`src/rtl/serial_operand_tx.sv`:
```
// serial_operand_tx: parallel-to-serial feeder for the bit-serial adder.
// Shifts a pair of WIDTH-bit operands out LSB first in lockstep, followed
// by PAD zero bits, with first/last frame markers on every frame.
module serial_operand_tx #(
   parameter int WIDTH = 8,
   parameter int PAD   = 1
) (
   input  logic             clk,
   input  logic             rst,
   input  logic             in_valid,
   output logic             in_ready,
   input  logic [WIDTH-1:0] a,
   input  logic [WIDTH-1:0] b,
   output logic             out1,
   output logic             out2,
   output logic             out_valid,
   output logic             out_first,
   output logic             out_last,
   output logic             busy
);

   localparam int L  = WIDTH + PAD;
   localparam int CW = (L > 1) ? $clog2(L) : 1;
   // Counter value on the cycle before the last bit; only meaningful when L >= 2.
   localparam logic [CW-1:0] PRE_LAST = CW'((L >= 2) ? (L - 2) : 0);

   typedef enum logic {IDLE, SHIFT} state_t;

   state_t        state;
   logic [CW-1:0] cnt;
   logic [L-1:0]  sh_a;
   logic [L-1:0]  sh_b;
   logic          accept;

   // Ready while idle, or on the final bit so the next frame follows with no bubble.
   assign in_ready = (state == IDLE) | ((state == SHIFT) & out_last);
   assign accept   = in_valid & in_ready;

   // The current frame bit is always bit 0 of each shift register.
   assign out1 = sh_a[0];
   assign out2 = sh_b[0];
   assign busy = out_valid;

   // Frame sequencer: load on accept, shift while mid-frame, drop to idle after the last bit.
   always_ff @(posedge clk) begin
      if (rst) begin
         state     <= IDLE;
         cnt       <= '0;
         sh_a      <= '0;
         sh_b      <= '0;
         out_valid <= 1'b0;
         out_first <= 1'b0;
         out_last  <= 1'b0;
      end else if (accept) begin
         // Zero-extension above the MSB supplies the PAD bits.
         state     <= SHIFT;
         cnt       <= '0;
         sh_a      <= L'(a);
         sh_b      <= L'(b);
         out_valid <= 1'b1;
         out_first <= 1'b1;
         out_last  <= (L == 1);
      end else if ((state == SHIFT) && !out_last) begin
         cnt       <= cnt + CW'(1);
         sh_a      <= sh_a >> 1;
         sh_b      <= sh_b >> 1;
         out_first <= 1'b0;
         out_last  <= (cnt == PRE_LAST);
      end else if (state == SHIFT) begin
         // Last bit shown with nothing queued behind it.
         state     <= IDLE;
         cnt       <= '0;
         sh_a      <= '0;
         sh_b      <= '0;
         out_valid <= 1'b0;
         out_first <= 1'b0;
         out_last  <= 1'b0;
      end
   end

endmodule

```
`config.mk`:
```
export PLATFORM = ihp-sg13g2
export DESIGN_NAME = serial_operand_tx
export DESIGN_NICKNAME = d
export VERILOG_FILES = /design/src/rtl/serial_operand_tx.sv
export SDC_FILE = /design/constraint.sdc
export NUM_CORES = 1
export LEC_CHECK = 0
export CAP_MARGIN = 30
export CORE_MARGIN = 20
export CORE_UTILIZATION = 30
export DETAILED_ROUTE_END_ITERATION = 8
export DONT_BUFFER_PORTS = 1
export HOLD_SLACK_MARGIN = 0.03
export PLACE_DENSITY = 0.42
export RECOVER_POWER = 100
export SETUP_SLACK_MARGIN = 0.15
export SKIP_CTS_REPAIR_TIMING = 1
export SYNTH_ARGS = -nofsm -noshare
export SYNTH_HDL_FRONTEND = slang
export SYNTH_SLANG_ARGS = --single-unit
```
`constraint.sdc`:
```
create_clock -name clk -period 1 [get_ports clk]
set_input_delay 0.25 -clock clk [delete_from_list [all_inputs] [get_ports clk]]
set_output_delay 0.25 -clock clk [all_outputs]
set_load 0.01 [all_outputs]
```
==> report_table.html, run 1 <==
<table>
<tr><th>Metric</th><th>Value</th></tr>
<tr><th colspan="2">Global routing</th></tr>
<tr><td>Vias in the first global route</td><td>1,071</td></tr>
<tr><td>Largest net degree at the start of global routing</td><td>27</td></tr>
<tr><td>Global-route wire length before repair</td><td>7.34 mm</td></tr>
<tr><td>Initial antenna violation count</td><td>0</td></tr>
<tr><td>GRT Util Overall</td><td>4.14%</td></tr>
<tr><td>Aggregate global routing overflow</td><td>0</td></tr>
<tr><th colspan="2">Cells and area</th></tr>
<tr><td>Final net count</td><td>198</td></tr>
<tr><td>Commonest cells after routing, fill and taps aside</td><td>dfrbpq_1, tiehi, inv_1, o21ai_1</td></tr>
<tr><td>Fraction of final layout cells with drive strength greater than 1</td><td>13.0%</td></tr>
<tr><td>Count of placed standard cells in the final layout, fillers left out</td><td>177</td></tr>
<tr><td>Final Cell Area</td><td>0.00268 sq mm</td></tr>
<tr><td>Filler cell count in the final layout</td><td>483</td></tr>
<tr><td>Growth of design area from synthesis to finish</td><td>12.2%</td></tr>
<tr><td>Antenna diode count</td><td>0</td></tr>
<tr><th colspan="2">STA</th></tr>
<tr><td>Number of endpoints failing setup at the final stage</td><td>0</td></tr>
<tr><td>Worst max-slew margin expressed relative to the limit</td><td>94.4%</td></tr>
<tr><td>Worst setup skew after layout</td><td>0.00213 ns</td></tr>
<tr><td>Final TNS setup</td><td>0 ns</td></tr>
<tr><td>Achievable frequency</td><td>1100 MHz</td></tr>
<tr><td>Count of pins over their slew limit</td><td>0</td></tr>
<tr><td>Share of the clock period used by the worst path</td><td>90.9%</td></tr>
<tr><td>Worst Tran Pin Value</td><td>0.141 ns</td></tr>
<tr><td>Worst Slack Setup Final</td><td>0.0905 ns</td></tr>
<tr><td>RSZ-0062 raised after global routing</td><td>yes</td></tr>
<tr><td>Time the worst path needs with I/O delays and setup</td><td>0.909 ns</td></tr>
<tr><td>Count of endpoints failing hold in the final timing report</td><td>0</td></tr>
<tr><td>Max-fanout violation count</td><td>0</td></tr>
<tr><td>Worst slack on hold paths</td><td>0.104 ns</td></tr>
<tr><th colspan="2">Critical path</th></tr>
<tr><td>CP Capture Point</td><td>in_ready</td></tr>
<tr><td>Sort of element at the end of the critical path</td><td>primary output</td></tr>
<tr><td>Critical R2R Capture</td><td>sh_b[4]$_SDFFE_PP0P_</td></tr>
<tr><td>Endpoint arrival time on the critical path</td><td>0.66 ns</td></tr>
<tr><td>Critical Path Start Type</td><td>flip-flop</td></tr>
<tr><td>Critical Path Fanout Max</td><td>4</td></tr>
<tr><td>Worst reg2reg path startpoint</td><td>state$_SDFFE_PP0P_</td></tr>
<tr><td>Depth of the worst register-to-register path</td><td>5</td></tr>
<tr><td>Setup CP Type</td><td>flip-flop to primary output</td></tr>
<tr><td>Reg2reg setup slack</td><td>0.11 ns</td></tr>
<tr><td>Worst EP required</td><td>0.75 ns</td></tr>
<tr><td>Worst setup startpoint</td><td>state$_SDFFE_PP0P_</td></tr>
<tr><th colspan="2">Route</th></tr>
<tr><td>Top Metal Used</td><td>Metal4</td></tr>
<tr><td>Number of nets with antenna violations after detailed routing</td><td>0</td></tr>
<tr><td>Initial DRC count</td><td>61</td></tr>
<tr><td>Amount of wire on Metal3 after detailed routing</td><td>2.09 mm</td></tr>
<tr><td>Count of TritonRoute iterations in the first routing pass</td><td>4</td></tr>
<tr><td>Routed length on Metal2</td><td>2.74 mm</td></tr>
<tr><td>Final wirelength</td><td>4.86 mm</td></tr>
<tr><td>Routed wire length on Metal4</td><td>38 microns</td></tr>
<tr><td>Remaining design rule violation count</td><td>0</td></tr>
<tr><td>Vias</td><td>1,074</td></tr>
<tr><td>WL per Instance</td><td>27.5 microns</td></tr>
<tr><td>Avg Vias per Cell</td><td>6.07</td></tr>
<tr><th colspan="2">Synthesis</th></tr>
<tr><td>Area of the mapped netlist</td><td>0.00239 sq mm</td></tr>
<tr><td>Top-area cell type share of the netlist area</td><td>49.3%</td></tr>
<tr><td>Synthesized area per cell</td><td>17.4 sq um</td></tr>
<tr><td>Ranking of synthesized cells by area</td><td>dfrbpq_1, a221oi_1, a22oi_1</td></tr>
<tr><td>Cell type with the largest total area after synthesis</td><td>dfrbpq_1</td></tr>
<tr><td>Commonest register cell after synthesis</td><td>dfrbpq_1</td></tr>
<tr><td>Warnings from Yosys</td><td>1</td></tr>
<tr><td>Instance count of the mapped netlist</td><td>137</td></tr>
<tr><td>Number of synthesized register bits</td><td>24</td></tr>
<tr><td>Seq/Total Area, Yosys</td><td>49.3%</td></tr>
<tr><td>Synth unique cells</td><td>26</td></tr>
<tr><th colspan="2">Floorplan</th></tr>
<tr><td>Area inside the core boundary</td><td>0.00738 sq mm</td></tr>
<tr><td>Total Die Area</td><td>0.0167 sq mm</td></tr>
<tr><td>Standard-cell row count</td><td>22</td></tr>
<tr><td>Horizontal die dimension</td><td>129 microns</td></tr>
<tr><td>Tap cell instance count</td><td>0</td></tr>
<tr><td>Y dimension of the die</td><td>129 microns</td></tr>
<tr><td># IOs</td><td>26</td></tr>
<tr><td>Initial Util</td><td>32.3%</td></tr>
<tr><th colspan="2">Clocking</th></tr>
<tr><td>Buffer cell driving the clock tree root</td><td>buf_4</td></tr>
<tr><td>CTS H-tree lvls</td><td>2</td></tr>
<tr><td>Clock-pin slew on the worst setup and hold paths</td><td>0.05 ns</td></tr>
<tr><td>Clock latency reported for the late side of the worst-skew pair</td><td>0.19 ns</td></tr>
<tr><td>Clock tree sinks</td><td>24</td></tr>
<tr><td>CTS tree</td><td>built</td></tr>
<tr><td>Number of buffers added by the clock tree synthesis step</td><td>5</td></tr>
<tr><td>Number of buffers on the longest clock path</td><td>2</td></tr>
<tr><th colspan="2">Placed design</th></tr>
<tr><td>DP Cell Count</td><td>160</td></tr>
<tr><td>Routability cong.</td><td>0.462</td></tr>
<tr><td>Placed standard-cell area</td><td>0.00246 sq mm</td></tr>
<tr><td>Quantity of I/O buffers inserted on ports</td><td>0</td></tr>
<tr><td>Detailed placement HPWL</td><td>3.53 mm</td></tr>
<tr><td>Pre-CTS setup slack</td><td>0.107 ns</td></tr>
<tr><th colspan="2">Run</th></tr>
<tr><td>Max-cap viol count</td><td>0</td></tr>
<tr><th colspan="2">Power and ir drop</th></tr>
<tr><td>Lkg Pwr</td><td>302 nW</td></tr>
<tr><td>Power density over the cells</td><td>729 mW/mm^2</td></tr>
<tr><td>Maximum ir drop on the vdd rail</td><td>3.22 mV</td></tr>
<tr><th colspan="2">Min path</th></tr>
<tr><td>Hold Path Depth</td><td>1</td></tr>
<tr><td>Class of the worst hold path</td><td>input pin to flip-flop</td></tr>
<tr><th colspan="2">Outcome</th></tr>
<tr><td>Status</td><td>completed</td></tr>
</table>
==> power breakdown <==
| group | switching [W] | total (W) | internal (W) |
|---|---|---|---|
| clock | 0.000215 | 0.000400 | 0.000185 |
| combinational | 0.0000849 | 0.000161 | 0.0000757 |
| sequential | 0.0000273 | 0.00139 | 0.00136 |
| total | 0.000327 | 0.00195 | 0.00162 |
==> logic make-up after synthesis <==
| logic type | synth area share, % |
|---|---|
| buf+inv | 13.5 |
| xor+xnor | 0.608 |
| mux | 1.67 |
| other cells | 0.304 |
| simple gates | 9.96 |
| flops | 49.3 |
| compound gates | 24.7 |
==> stage by stage <==
stage,power (W),utilization [%]
floorplan,0.00153,-
global placement,0.00154,33.4
detailed placement,0.00154,33.4
CTS,0.00195,34.3
global route,0.00202,36.3
finish,0.00195,36.3
==> area by class of cell <==
class / count / area, sq um / share of cell area (%)
inverter: 19 / 109 / 4.07
tie: 24 / 174 / 6.50
clock buffer: 5 / 72.6 / 2.71
sequential: 24 / 1180 / 43.9
multi-input combinational: 81 / 878 / 32.8
timing repair buffer: 24 / 269 / 10.0
==> worst max-delay path, cell delays in order, from the launching register on <==
cell,delay (ns)
dfrbpq_1,0.18
nor2b_2,0.14
inv_2,0.05
buf_2,0.09
==> worst min-delay path by stage <==
stage / startpoint / to / slack, ns
detailed placement: sh_b[5]$_SDFFE_PP0P_ / sh_b[5]$_SDFFE_PP0P_ / 0.29
CTS: rst / state$_SDFFE_PP0P_ / 0.11
finish: rst / state$_SDFFE_PP0P_ / 0.10
global placement: sh_a[1]$_SDFFE_PP0P_ / sh_a[1]$_SDFFE_PP0P_ / 0.29
global route: rst / sh_b[7]$_SDFFE_PP0P_ / 0.1
floorplan: sh_a[4]$_SDFFE_PP0P_ / sh_a[4]$_SDFFE_PP0P_ / 0.28
==> per-layer routing <==
| layer | GRT usage (%) | up-vias |
|---|---|---|
| Metal1 | - | 574 |
| Metal3 | 6.68 | 12 |
| Metal5 | 0 | - |
| Metal2 | 10.3 | 488 |
| Metal4 | 0 | 0 |
==> sequential cells by signal, indices dropped and copies added (netlist names) <==
signal / count
cnt: 4
out_last: 1
state: 1
out_first: 1
busy: 1
sh_b: 8
sh_a: 8
==> cells in the mapped netlist (2+ instances only) <==
| cell | number |
|---|---|
| mux2_2 | 2 |
| buf_1 | 5 |
| a221oi_1 | 15 |
| inv_1 | 17 |
| nand3_1 | 5 |
| dfrbpq_1 | 24 |
| nor2b_1 | 3 |
| buf_8 | 3 |
| buf_2 | 2 |
| nand2_1 | 6 |
| a21oi_1 | 7 |
| buf_16 | 2 |
| nand3b_1 | 2 |
| o21ai_1 | 16 |
| inv_2 | 2 |
| a22oi_1 | 15 |
| nand2b_1 | 2 |
No activity file was read; power rests on OpenSTA's default activity.
==> run 2: changes to the inputs <==
==> constraint.sdc (replaced) <==
create_clock -name clk -period 0.9 [get_ports clk]
set_input_delay 0.225 -clock clk [delete_from_list [all_inputs] [get_ports clk]]
set_output_delay 0.225 -clock clk [all_outputs]
set_load 0.01 [all_outputs]
==> run 2 against run 1 <==
- the run now ends with setup timing unresolved
- routed wire length grew 0.23%
- register-to-register slack lost 0.15 ns
- sequential power grew 12%
- count of clock-buffer cells in the layout grew 3
- critical path type is now flip-flop to flip-flop
- critical endpoint is now sh_b[2]$_SDFFE_PP0P_
- largest cell class unchanged
- largest power group unchanged
==> report_table.html, run 2 (same netlist as run 1, synthesis figures left out) <==
<table>
<tr><th>Metric</th><th>Value</th></tr>
<tr><th colspan="2">STA</th></tr>
<tr><td>Max-fanout violation count</td><td>0</td></tr>
<tr><td>Time the worst path needs with I/O delays and setup</td><td>0.943 ns</td></tr>
<tr><td>Achievable frequency</td><td>1060 MHz</td></tr>
<tr><td>Worst Tran Pin Value</td><td>0.148 ns</td></tr>
<tr><td>Count of pins over their slew limit</td><td>0</td></tr>
<tr><td>Number of endpoints failing setup at the final stage</td><td>4</td></tr>
<tr><td>Worst max-slew margin expressed relative to the limit</td><td>94.1%</td></tr>
<tr><td>Count of endpoints failing hold in the final timing report</td><td>0</td></tr>
<tr><td>Worst Slack Setup Final</td><td>-0.0427 ns</td></tr>
<tr><td>Worst slack on hold paths</td><td>0.0742 ns</td></tr>
<tr><td>Share of the clock period used by the worst path</td><td>105%</td></tr>
<tr><td>Worst setup skew after layout</td><td>0.00361 ns</td></tr>
<tr><td>RSZ-0062 raised after global routing</td><td>yes</td></tr>
<tr><th colspan="2">Global routing</th></tr>
<tr><td>Largest net degree at the start of global routing</td><td>27</td></tr>
<tr><td>GRT Util Overall</td><td>4.14%</td></tr>
<tr><td>Aggregate global routing overflow</td><td>0</td></tr>
<tr><td>Vias in the first global route</td><td>1,101</td></tr>
<tr><td>Initial antenna violation count</td><td>0</td></tr>
<tr><td>Global-route wire length before repair</td><td>7.41 mm</td></tr>
<tr><th colspan="2">Critical path</th></tr>
<tr><td>Worst EP required</td><td>0.95 ns</td></tr>
<tr><td>Critical Path Start Type</td><td>flip-flop</td></tr>
<tr><td>Setup CP Type</td><td>flip-flop to flip-flop</td></tr>
<tr><td>Family of cells with the greatest summed delay on the critical path</td><td>compound AO/OA/AOI/OAI gates</td></tr>
<tr><td>Slowest Stage Delay on Critical Path</td><td>0.21 ns</td></tr>
<tr><td>Critical Path Fanout Max</td><td>7</td></tr>
<tr><td>Sort of element at the end of the critical path</td><td>flip-flop</td></tr>
<tr><td>Slowest-stage cell, CP</td><td>dfrbpq_2</td></tr>
<tr><td>Endpoint arrival time on the critical path</td><td>0.99 ns</td></tr>
<tr><td>Cell-by-cell listing of the critical path</td><td>nor2b_2, buf_2, buf_8, a22oi_1, a221oi_1</td></tr>
<tr><td>Count of buffering cells on the critical path with inverters included</td><td>2</td></tr>
<tr><th colspan="2">Clocking</th></tr>
<tr><td>Buffer cell driving the clock tree root</td><td>buf_4</td></tr>
<tr><td>Clock tree sinks</td><td>24</td></tr>
<tr><td>Number of buffers added by the clock tree synthesis step</td><td>5</td></tr>
<tr><td>CTS tree</td><td>built</td></tr>
<tr><td>CTS H-tree lvls</td><td>2</td></tr>
<tr><td>Clock latency reported for the late side of the worst-skew pair</td><td>0.20 ns</td></tr>
<tr><td>Clock-pin slew on the worst setup and hold paths</td><td>0.05 ns</td></tr>
<tr><td>Number of buffers on the longest clock path</td><td>2</td></tr>
<tr><th colspan="2">Cells and area</th></tr>
<tr><td>Final net count</td><td>197</td></tr>
<tr><td>Fraction of final layout cells with drive strength greater than 1</td><td>17.3%</td></tr>
<tr><td>Largest registers</td><td>sh_a (8), sh_b (8), cnt (4)</td></tr>
<tr><td>Antenna diode count</td><td>0</td></tr>
<tr><td>Commonest non-fill, non-tap cell in the layout</td><td>tiehi</td></tr>
<tr><td>Count of placed standard cells in the final layout, fillers left out</td><td>179</td></tr>
<tr><td>Commonest cells after routing, fill and taps aside</td><td>tiehi, dfrbpq_1, inv_1, o21ai_1</td></tr>
<tr><td>Growth of design area from synthesis to finish</td><td>16.5%</td></tr>
<tr><th colspan="2">Power and ir drop</th></tr>
<tr><td>Power density over the cells</td><td>810 mW/mm^2</td></tr>
<tr><td>Maximum ir drop on the vdd rail</td><td>8.08 mV</td></tr>
<tr><td>Lkg Pwr</td><td>296 nW</td></tr>
<tr><td>Switching power as a share of total power</td><td>17.3%</td></tr>
<tr><td>Sequential power share</td><td>68.6%</td></tr>
<tr><td>Power share of the clock group</td><td>22.3%</td></tr>
<tr><td>Net switching power of the design</td><td>0.000389 W</td></tr>
<tr><td>Cell internal power dissipation</td><td>0.00186 W</td></tr>
<tr><td>Part of the total power dissipated in combinational logic</td><td>9.1%</td></tr>
<tr><th colspan="2">Route</th></tr>
<tr><td>Routed length on Metal2</td><td>2.77 mm</td></tr>
<tr><td>Number of nets with antenna violations after detailed routing</td><td>0</td></tr>
<tr><td>Vias</td><td>1,100</td></tr>
<tr><td>Remaining design rule violation count</td><td>0</td></tr>
<tr><td>Final wirelength</td><td>4.88 mm</td></tr>
<tr><td>Top Metal Used</td><td>Metal4</td></tr>
<tr><td>Initial DRC count</td><td>47</td></tr>
<tr><td>Amount of wire on Metal3 after detailed routing</td><td>2.05 mm</td></tr>
<tr><td>Count of TritonRoute iterations in the first routing pass</td><td>4</td></tr>
<tr><td>Routed wire length on Metal4</td><td>55 microns</td></tr>
<tr><td>Avg Vias per Cell</td><td>6.15</td></tr>
<tr><td>WL per Instance</td><td>27.2 microns</td></tr>
<tr><th colspan="2">Run</th></tr>
<tr><td>Max-cap viol count</td><td>0</td></tr>
<tr><th colspan="2">Floorplan</th></tr>
<tr><td>Initial Util</td><td>32.3%</td></tr>
<tr><td>Tap cell instance count</td><td>0</td></tr>
<tr><td>Horizontal die dimension</td><td>129 microns</td></tr>
<tr><td>Area inside the core boundary</td><td>0.00738 sq mm</td></tr>
<tr><td>Y dimension of the die</td><td>129 microns</td></tr>
<tr><td>Standard-cell row count</td><td>22</td></tr>
<tr><td>Total Die Area</td><td>0.0167 sq mm</td></tr>
<tr><td># IOs</td><td>26</td></tr>
<tr><th colspan="2">Placed design</th></tr>
<tr><td>Routability cong.</td><td>0.476</td></tr>
<tr><td>Detailed placement HPWL</td><td>3.57 mm</td></tr>
<tr><td>DP Cell Count</td><td>163</td></tr>
<tr><td>Quantity of I/O buffers inserted on ports</td><td>0</td></tr>
<tr><th colspan="2">Outcome</th></tr>
<tr><td>Status</td><td>finished with violations</td></tr>
<tr><td>Failing checks</td><td>setup timing</td></tr>
<tr><th colspan="2">Min path</th></tr>
<tr><td>Class of the worst hold path</td><td>input pin to flip-flop</td></tr>
</table>
## run 2: stage by stage
step / setup slack, ns / total power [W] / instance area [sq um] / utilization [%] / setup TNS [ns]
3_5_place_dp: 0.0280 / 0.00173 / 2530 / 34.3 / 0
3_3_place_gp: 0.0468 / 0.00173 / 2530 / 34.3 / 0
5_1_grt: -0.0821 / 0.00233 / 2780 / 37.7 / -0.528
4_1_cts: -0.116 / 0.00222 / 2620 / 35.5 / -0.143
6_report: -0.0427 / 0.00225 / 2780 / 37.7 / -0.0904
2_1_floorplan: 0.0774 / 0.00170 / 2570 / - / 0
## run 2: layout make-up
| type | instances | area [sq um] |
|---|---|---|
| clock buffer | 8 | 94.3 |
| tie | 24 | 174 |
| fill | 486 | 4600 |
| multi-input combinational | 81 | 885 |
| sequential | 24 | 1180 |
| timing repair buffer | 23 | 334 |
| inverter | 19 | 112 |
## run 2: path summary, 6_finish.rpt
| check | start | to | slack [ns] | cells after the start |
|---|---|---|---|---|
| max | state$_SDFFE_PP0P_ | sh_b[2]$_SDFFE_PP0P_ | -0.04 | 5 |
| min | rst | cnt[0]$_SDFFE_PP0P_ | 0.07 | 1 |
| max reg2reg | state$_SDFFE_PP0P_ | sh_b[2]$_SDFFE_PP0P_ | -0.04 | 5 |
| min reg2reg | sh_a[2]$_SDFFE_PP0P_ | sh_a[2]$_SDFFE_PP0P_ | 0.30 | 2 |
## run 2: per-layer routing
metal / track usage, % / vias to the layer above
Metal2: 11.1 / 506
Metal4: 0 / 0
Metal3: 6.11 / 17
Metal1: - / 577
Metal5: 0 / -
## run 2: power by group through the flow
stage | combinational [W] | sequential [W] | clock, W
after floorplan | 0.000148 | 0.00156 | 0
after global placement | 0.000161 | 0.00156 | 0
after detailed placement | 0.000165 | 0.00157 | 0
after CTS | 0.000166 | 0.00155 | 0.000513
after global routing | 0.000227 | 0.00155 | 0.000551
final | 0.000206 | 0.00155 | 0.000502
==> run 3: changes to the inputs <==
==> constraint.sdc (replaced) <==
create_clock -name clk -period 0.9 [get_ports clk]
set_input_delay 0.18 -clock clk [delete_from_list [all_inputs] [get_ports clk]]
set_output_delay 0.18 -clock clk [all_outputs]
set_load 0.01 [all_outputs]
==> run 3 against run 2 <==
- die area is the same
- the flow now finishes without violations
- count of clock-buffer cells in the layout stayed put
- highest routed layer unchanged
- largest power group unchanged
- total power down 1.9%
- critical endpoint is now sh_a[2]$_SDFFE_PP0P_
- flip-flop and latch count unchanged
- sequential share of layout area increased by 1.0 points
==> report_table.html, run 3 (same netlist as run 1, synthesis figures left out) <==
<table>
<tr><th>Metric</th><th>Value</th></tr>
<tr><th colspan="2">Cells and area</th></tr>
<tr><td>Largest registers</td><td>sh_a (8), sh_b (8), cnt (4)</td></tr>
<tr><td>Commonest non-fill, non-tap cell in the layout</td><td>tiehi</td></tr>
<tr><td>Final net count</td><td>195</td></tr>
<tr><td>Filler cell count in the final layout</td><td>494</td></tr>
<tr><td>Count of placed standard cells in the final layout, fillers left out</td><td>177</td></tr>
<tr><td>Final Cell Area</td><td>0.00271 sq mm</td></tr>
<tr><td>Growth of design area from synthesis to finish</td><td>13.5%</td></tr>
<tr><td>Layout Utilization</td><td>36.7%</td></tr>
<tr><td>Antenna diode count</td><td>0</td></tr>
<tr><td>Fraction of final layout cells with drive strength greater than 1</td><td>15.8%</td></tr>
<tr><td>Commonest cells after routing, fill and taps aside</td><td>tiehi, dfrbpq_1, inv_1, o21ai_1</td></tr>
<tr><th colspan="2">STA</th></tr>
<tr><td>Count of pins over their slew limit</td><td>0</td></tr>
<tr><td>Count of endpoints failing hold in the final timing report</td><td>0</td></tr>
<tr><td>Final TNS setup</td><td>0 ns</td></tr>
<tr><td>Share of the clock period used by the worst path</td><td>98.4%</td></tr>
<tr><td>Worst setup skew after layout</td><td>0.00591 ns</td></tr>
<tr><td>Time the worst path needs with I/O delays and setup</td><td>0.886 ns</td></tr>
<tr><td>Achievable frequency</td><td>1130 MHz</td></tr>
<tr><td>Number of endpoints failing setup at the final stage</td><td>0</td></tr>
<tr><td>RSZ-0062 raised after global routing</td><td>yes</td></tr>
<tr><td>Worst Tran Pin Value</td><td>0.137 ns</td></tr>
<tr><td>Worst max-slew margin expressed relative to the limit</td><td>94.5%</td></tr>
<tr><td>Max-fanout violation count</td><td>0</td></tr>
<tr><th colspan="2">Power and ir drop</th></tr>
<tr><td>Power density over the cells</td><td>816 mW/mm^2</td></tr>
<tr><td>Net switching power of the design</td><td>0.000367 W</td></tr>
<tr><td>Sequential power share</td><td>69.9%</td></tr>
<tr><td>Switching power as a share of total power</td><td>16.6%</td></tr>
<tr><td>Tot Pwr</td><td>0.00221 W</td></tr>
<tr><td>Cell internal power dissipation</td><td>0.00184 W</td></tr>
<tr><td>Maximum ir drop on the vdd rail</td><td>6.38 mV</td></tr>
<tr><td>Lkg Pwr</td><td>300 nW</td></tr>
<tr><td>Power share of the clock group</td><td>21.9%</td></tr>
<tr><td>Part of the total power dissipated in combinational logic</td><td>8.2%</td></tr>
<tr><th colspan="2">Critical path</th></tr>
<tr><td>Endpoint arrival time on the critical path</td><td>0.94 ns</td></tr>
<tr><td>Worst reg2reg path startpoint</td><td>state$_SDFFE_PP0P_</td></tr>
<tr><td>Critical Path Start Type</td><td>flip-flop</td></tr>
<tr><td>Worst EP required</td><td>0.95 ns</td></tr>
<tr><td>Slowest Stage Delay on Critical Path</td><td>0.19 ns</td></tr>
<tr><td>Setup CP Type</td><td>flip-flop to flip-flop</td></tr>
<tr><td>Slowest-stage cell, CP</td><td>dfrbpq_2</td></tr>
<tr><td>Critical Path Fanout Max</td><td>7</td></tr>
<tr><td>Sort of element at the end of the critical path</td><td>flip-flop</td></tr>
<tr><td>Cell-by-cell listing of the critical path</td><td>nor2b_2, buf_2, buf_8, a22oi_1, a221oi_1</td></tr>
<tr><td>Worst setup startpoint</td><td>state$_SDFFE_PP0P_</td></tr>
<tr><th colspan="2">Placed design</th></tr>
<tr><td>Routability cong.</td><td>0.460</td></tr>
<tr><td>Detailed placement HPWL</td><td>3.57 mm</td></tr>
<tr><td>Quantity of I/O buffers inserted on ports</td><td>0</td></tr>
<tr><td>Placed standard-cell area</td><td>0.00251 sq mm</td></tr>
<tr><td>DP Cell Count</td><td>162</td></tr>
<tr><th colspan="2">Route</th></tr>
<tr><td>Count of TritonRoute iterations in the first routing pass</td><td>4</td></tr>
<tr><td>Top Metal Used</td><td>Metal4</td></tr>
<tr><td>Initial DRC count</td><td>71</td></tr>
<tr><td>Avg Vias per Cell</td><td>6.14</td></tr>
<tr><td>Final wirelength</td><td>4.71 mm</td></tr>
<tr><td>Routed wire length on Metal4</td><td>125 microns</td></tr>
<tr><td>Vias</td><td>1,087</td></tr>
<tr><td>WL per Instance</td><td>26.6 microns</td></tr>
<tr><td>Number of nets with antenna violations after detailed routing</td><td>0</td></tr>
<tr><td>Routed length on Metal2</td><td>2.64 mm</td></tr>
<tr><td>Remaining design rule violation count</td><td>0</td></tr>
<tr><td>Amount of wire on Metal3 after detailed routing</td><td>1.94 mm</td></tr>
<tr><th colspan="2">Clocking</th></tr>
<tr><td>Clock tree sinks</td><td>24</td></tr>
<tr><td>Clock-pin slew on the worst setup and hold paths</td><td>0.05 ns</td></tr>
<tr><td>CTS tree</td><td>built</td></tr>
<tr><td>Number of buffers on the longest clock path</td><td>2</td></tr>
<tr><td>Number of buffers added by the clock tree synthesis step</td><td>5</td></tr>
<tr><td>CTS H-tree lvls</td><td>2</td></tr>
<tr><td>Clock latency reported for the late side of the worst-skew pair</td><td>0.19 ns</td></tr>
<tr><td>Buffer cell driving the clock tree root</td><td>buf_4</td></tr>
<tr><th colspan="2">Min path</th></tr>
<tr><td>Class of the worst hold path</td><td>input pin to flip-flop</td></tr>
<tr><td>Worst min-delay path startpoint</td><td>rst</td></tr>
<tr><th colspan="2">Global routing</th></tr>
<tr><td>Largest net degree at the start of global routing</td><td>27</td></tr>
<tr><td>Aggregate global routing overflow</td><td>0</td></tr>
<tr><td>Initial antenna violation count</td><td>0</td></tr>
<tr><td>Global-route wire length before repair</td><td>7.26 mm</td></tr>
<tr><td>GRT Util Overall</td><td>4.03%</td></tr>
<tr><td>Vias in the first global route</td><td>1,109</td></tr>
<tr><th colspan="2">Floorplan</th></tr>
<tr><td>Initial Util</td><td>32.3%</td></tr>
<tr><td>Standard-cell row count</td><td>22</td></tr>
<tr><td>Total Die Area</td><td>0.0167 sq mm</td></tr>
<tr><td>Tap cell instance count</td><td>0</td></tr>
<tr><td>Area inside the core boundary</td><td>0.00738 sq mm</td></tr>
<tr><td># IOs</td><td>26</td></tr>
<tr><td>Horizontal die dimension</td><td>129 microns</td></tr>
<tr><td>Y dimension of the die</td><td>129 microns</td></tr>
<tr><th colspan="2">Outcome</th></tr>
<tr><td>Status</td><td>completed</td></tr>
<tr><th colspan="2">Run</th></tr>
<tr><td>Max-cap viol count</td><td>0</td></tr>
</table>
==> run 3: cell count changes in the layout (fill, tap and decap cells not counted), sizes merged <==
cell	previous run	this run
buf	31	29
==> run 3: power by group through the flow <==
stage / Clock (W) / Combinational (W) / Sequential (W)
after CTS: 0.000501 / 0.000162 / 0.00155
after detailed placement: 0 / 0.000161 / 0.00157
final: 0.000484 / 0.000181 / 0.00155
after global placement: 0 / 0.000157 / 0.00157
after global routing: 0.000537 / 0.000201 / 0.00155
after floorplan: 0 / 0.000150 / 0.00156
==> run 3: layout make-up <==
| cell class | instances | area, sq um | area share (%) |
|---|---|---|---|
| clock buffers | 8 | 94.3 | 3.48 |
| inverters | 19 | 112 | 4.15 |
| multi-input cells | 81 | 882 | 32.5 |
| flip-flops and latches | 24 | 1180 | 43.5 |
| tie cells | 24 | 174 | 6.43 |
| repair buffers | 21 | 269 | 9.91 |
==> run 3: worst paths after layout <==
kind,to,cells after the start,slack [ns]
max,sh_a[2]$_SDFFE_PP0P_,5,0.01
min reg2reg,sh_b[5]$_SDFFE_PP0P_,2,0.30
min,cnt[1]$_SDFFE_PP0P_,1,0.03
max reg2reg,sh_a[2]$_SDFFE_PP0P_,5,0.01
==> run 3: per-stage QoR <==
| stage | setup slack, ns | hold WS (ns) |
|---|---|---|
| 5_1_grt | -0.0361 | 0.0331 |
| 3_5_place_dp | 0.0112 | 0.251 |
| 3_3_place_gp | 0.0467 | 0.252 |
| 2_1_floorplan | 0.115 | 0.281 |
| 4_1_cts | -0.0240 | 0.0392 |
| 6_report | 0.0141 | 0.0344 |
==> run 3: critical path, delay by kind of cell, from the launching register on <==
kind                   cells  cell delay [ns]
AO/OA/AOI/OAI              2             0.21
buffers and inverters      2             0.20
flip-flops                 1             0.19
AND/OR/NAND/NOR            1             0.15
==> run 3: routing by layer <==
layer / track usage [%] / vias to the layer above
Metal1: - / 570
Metal3: 5.96 / 29
Metal4: 0.0573 / 0
Metal5: 0 / -
Metal2: 10.7 / 488
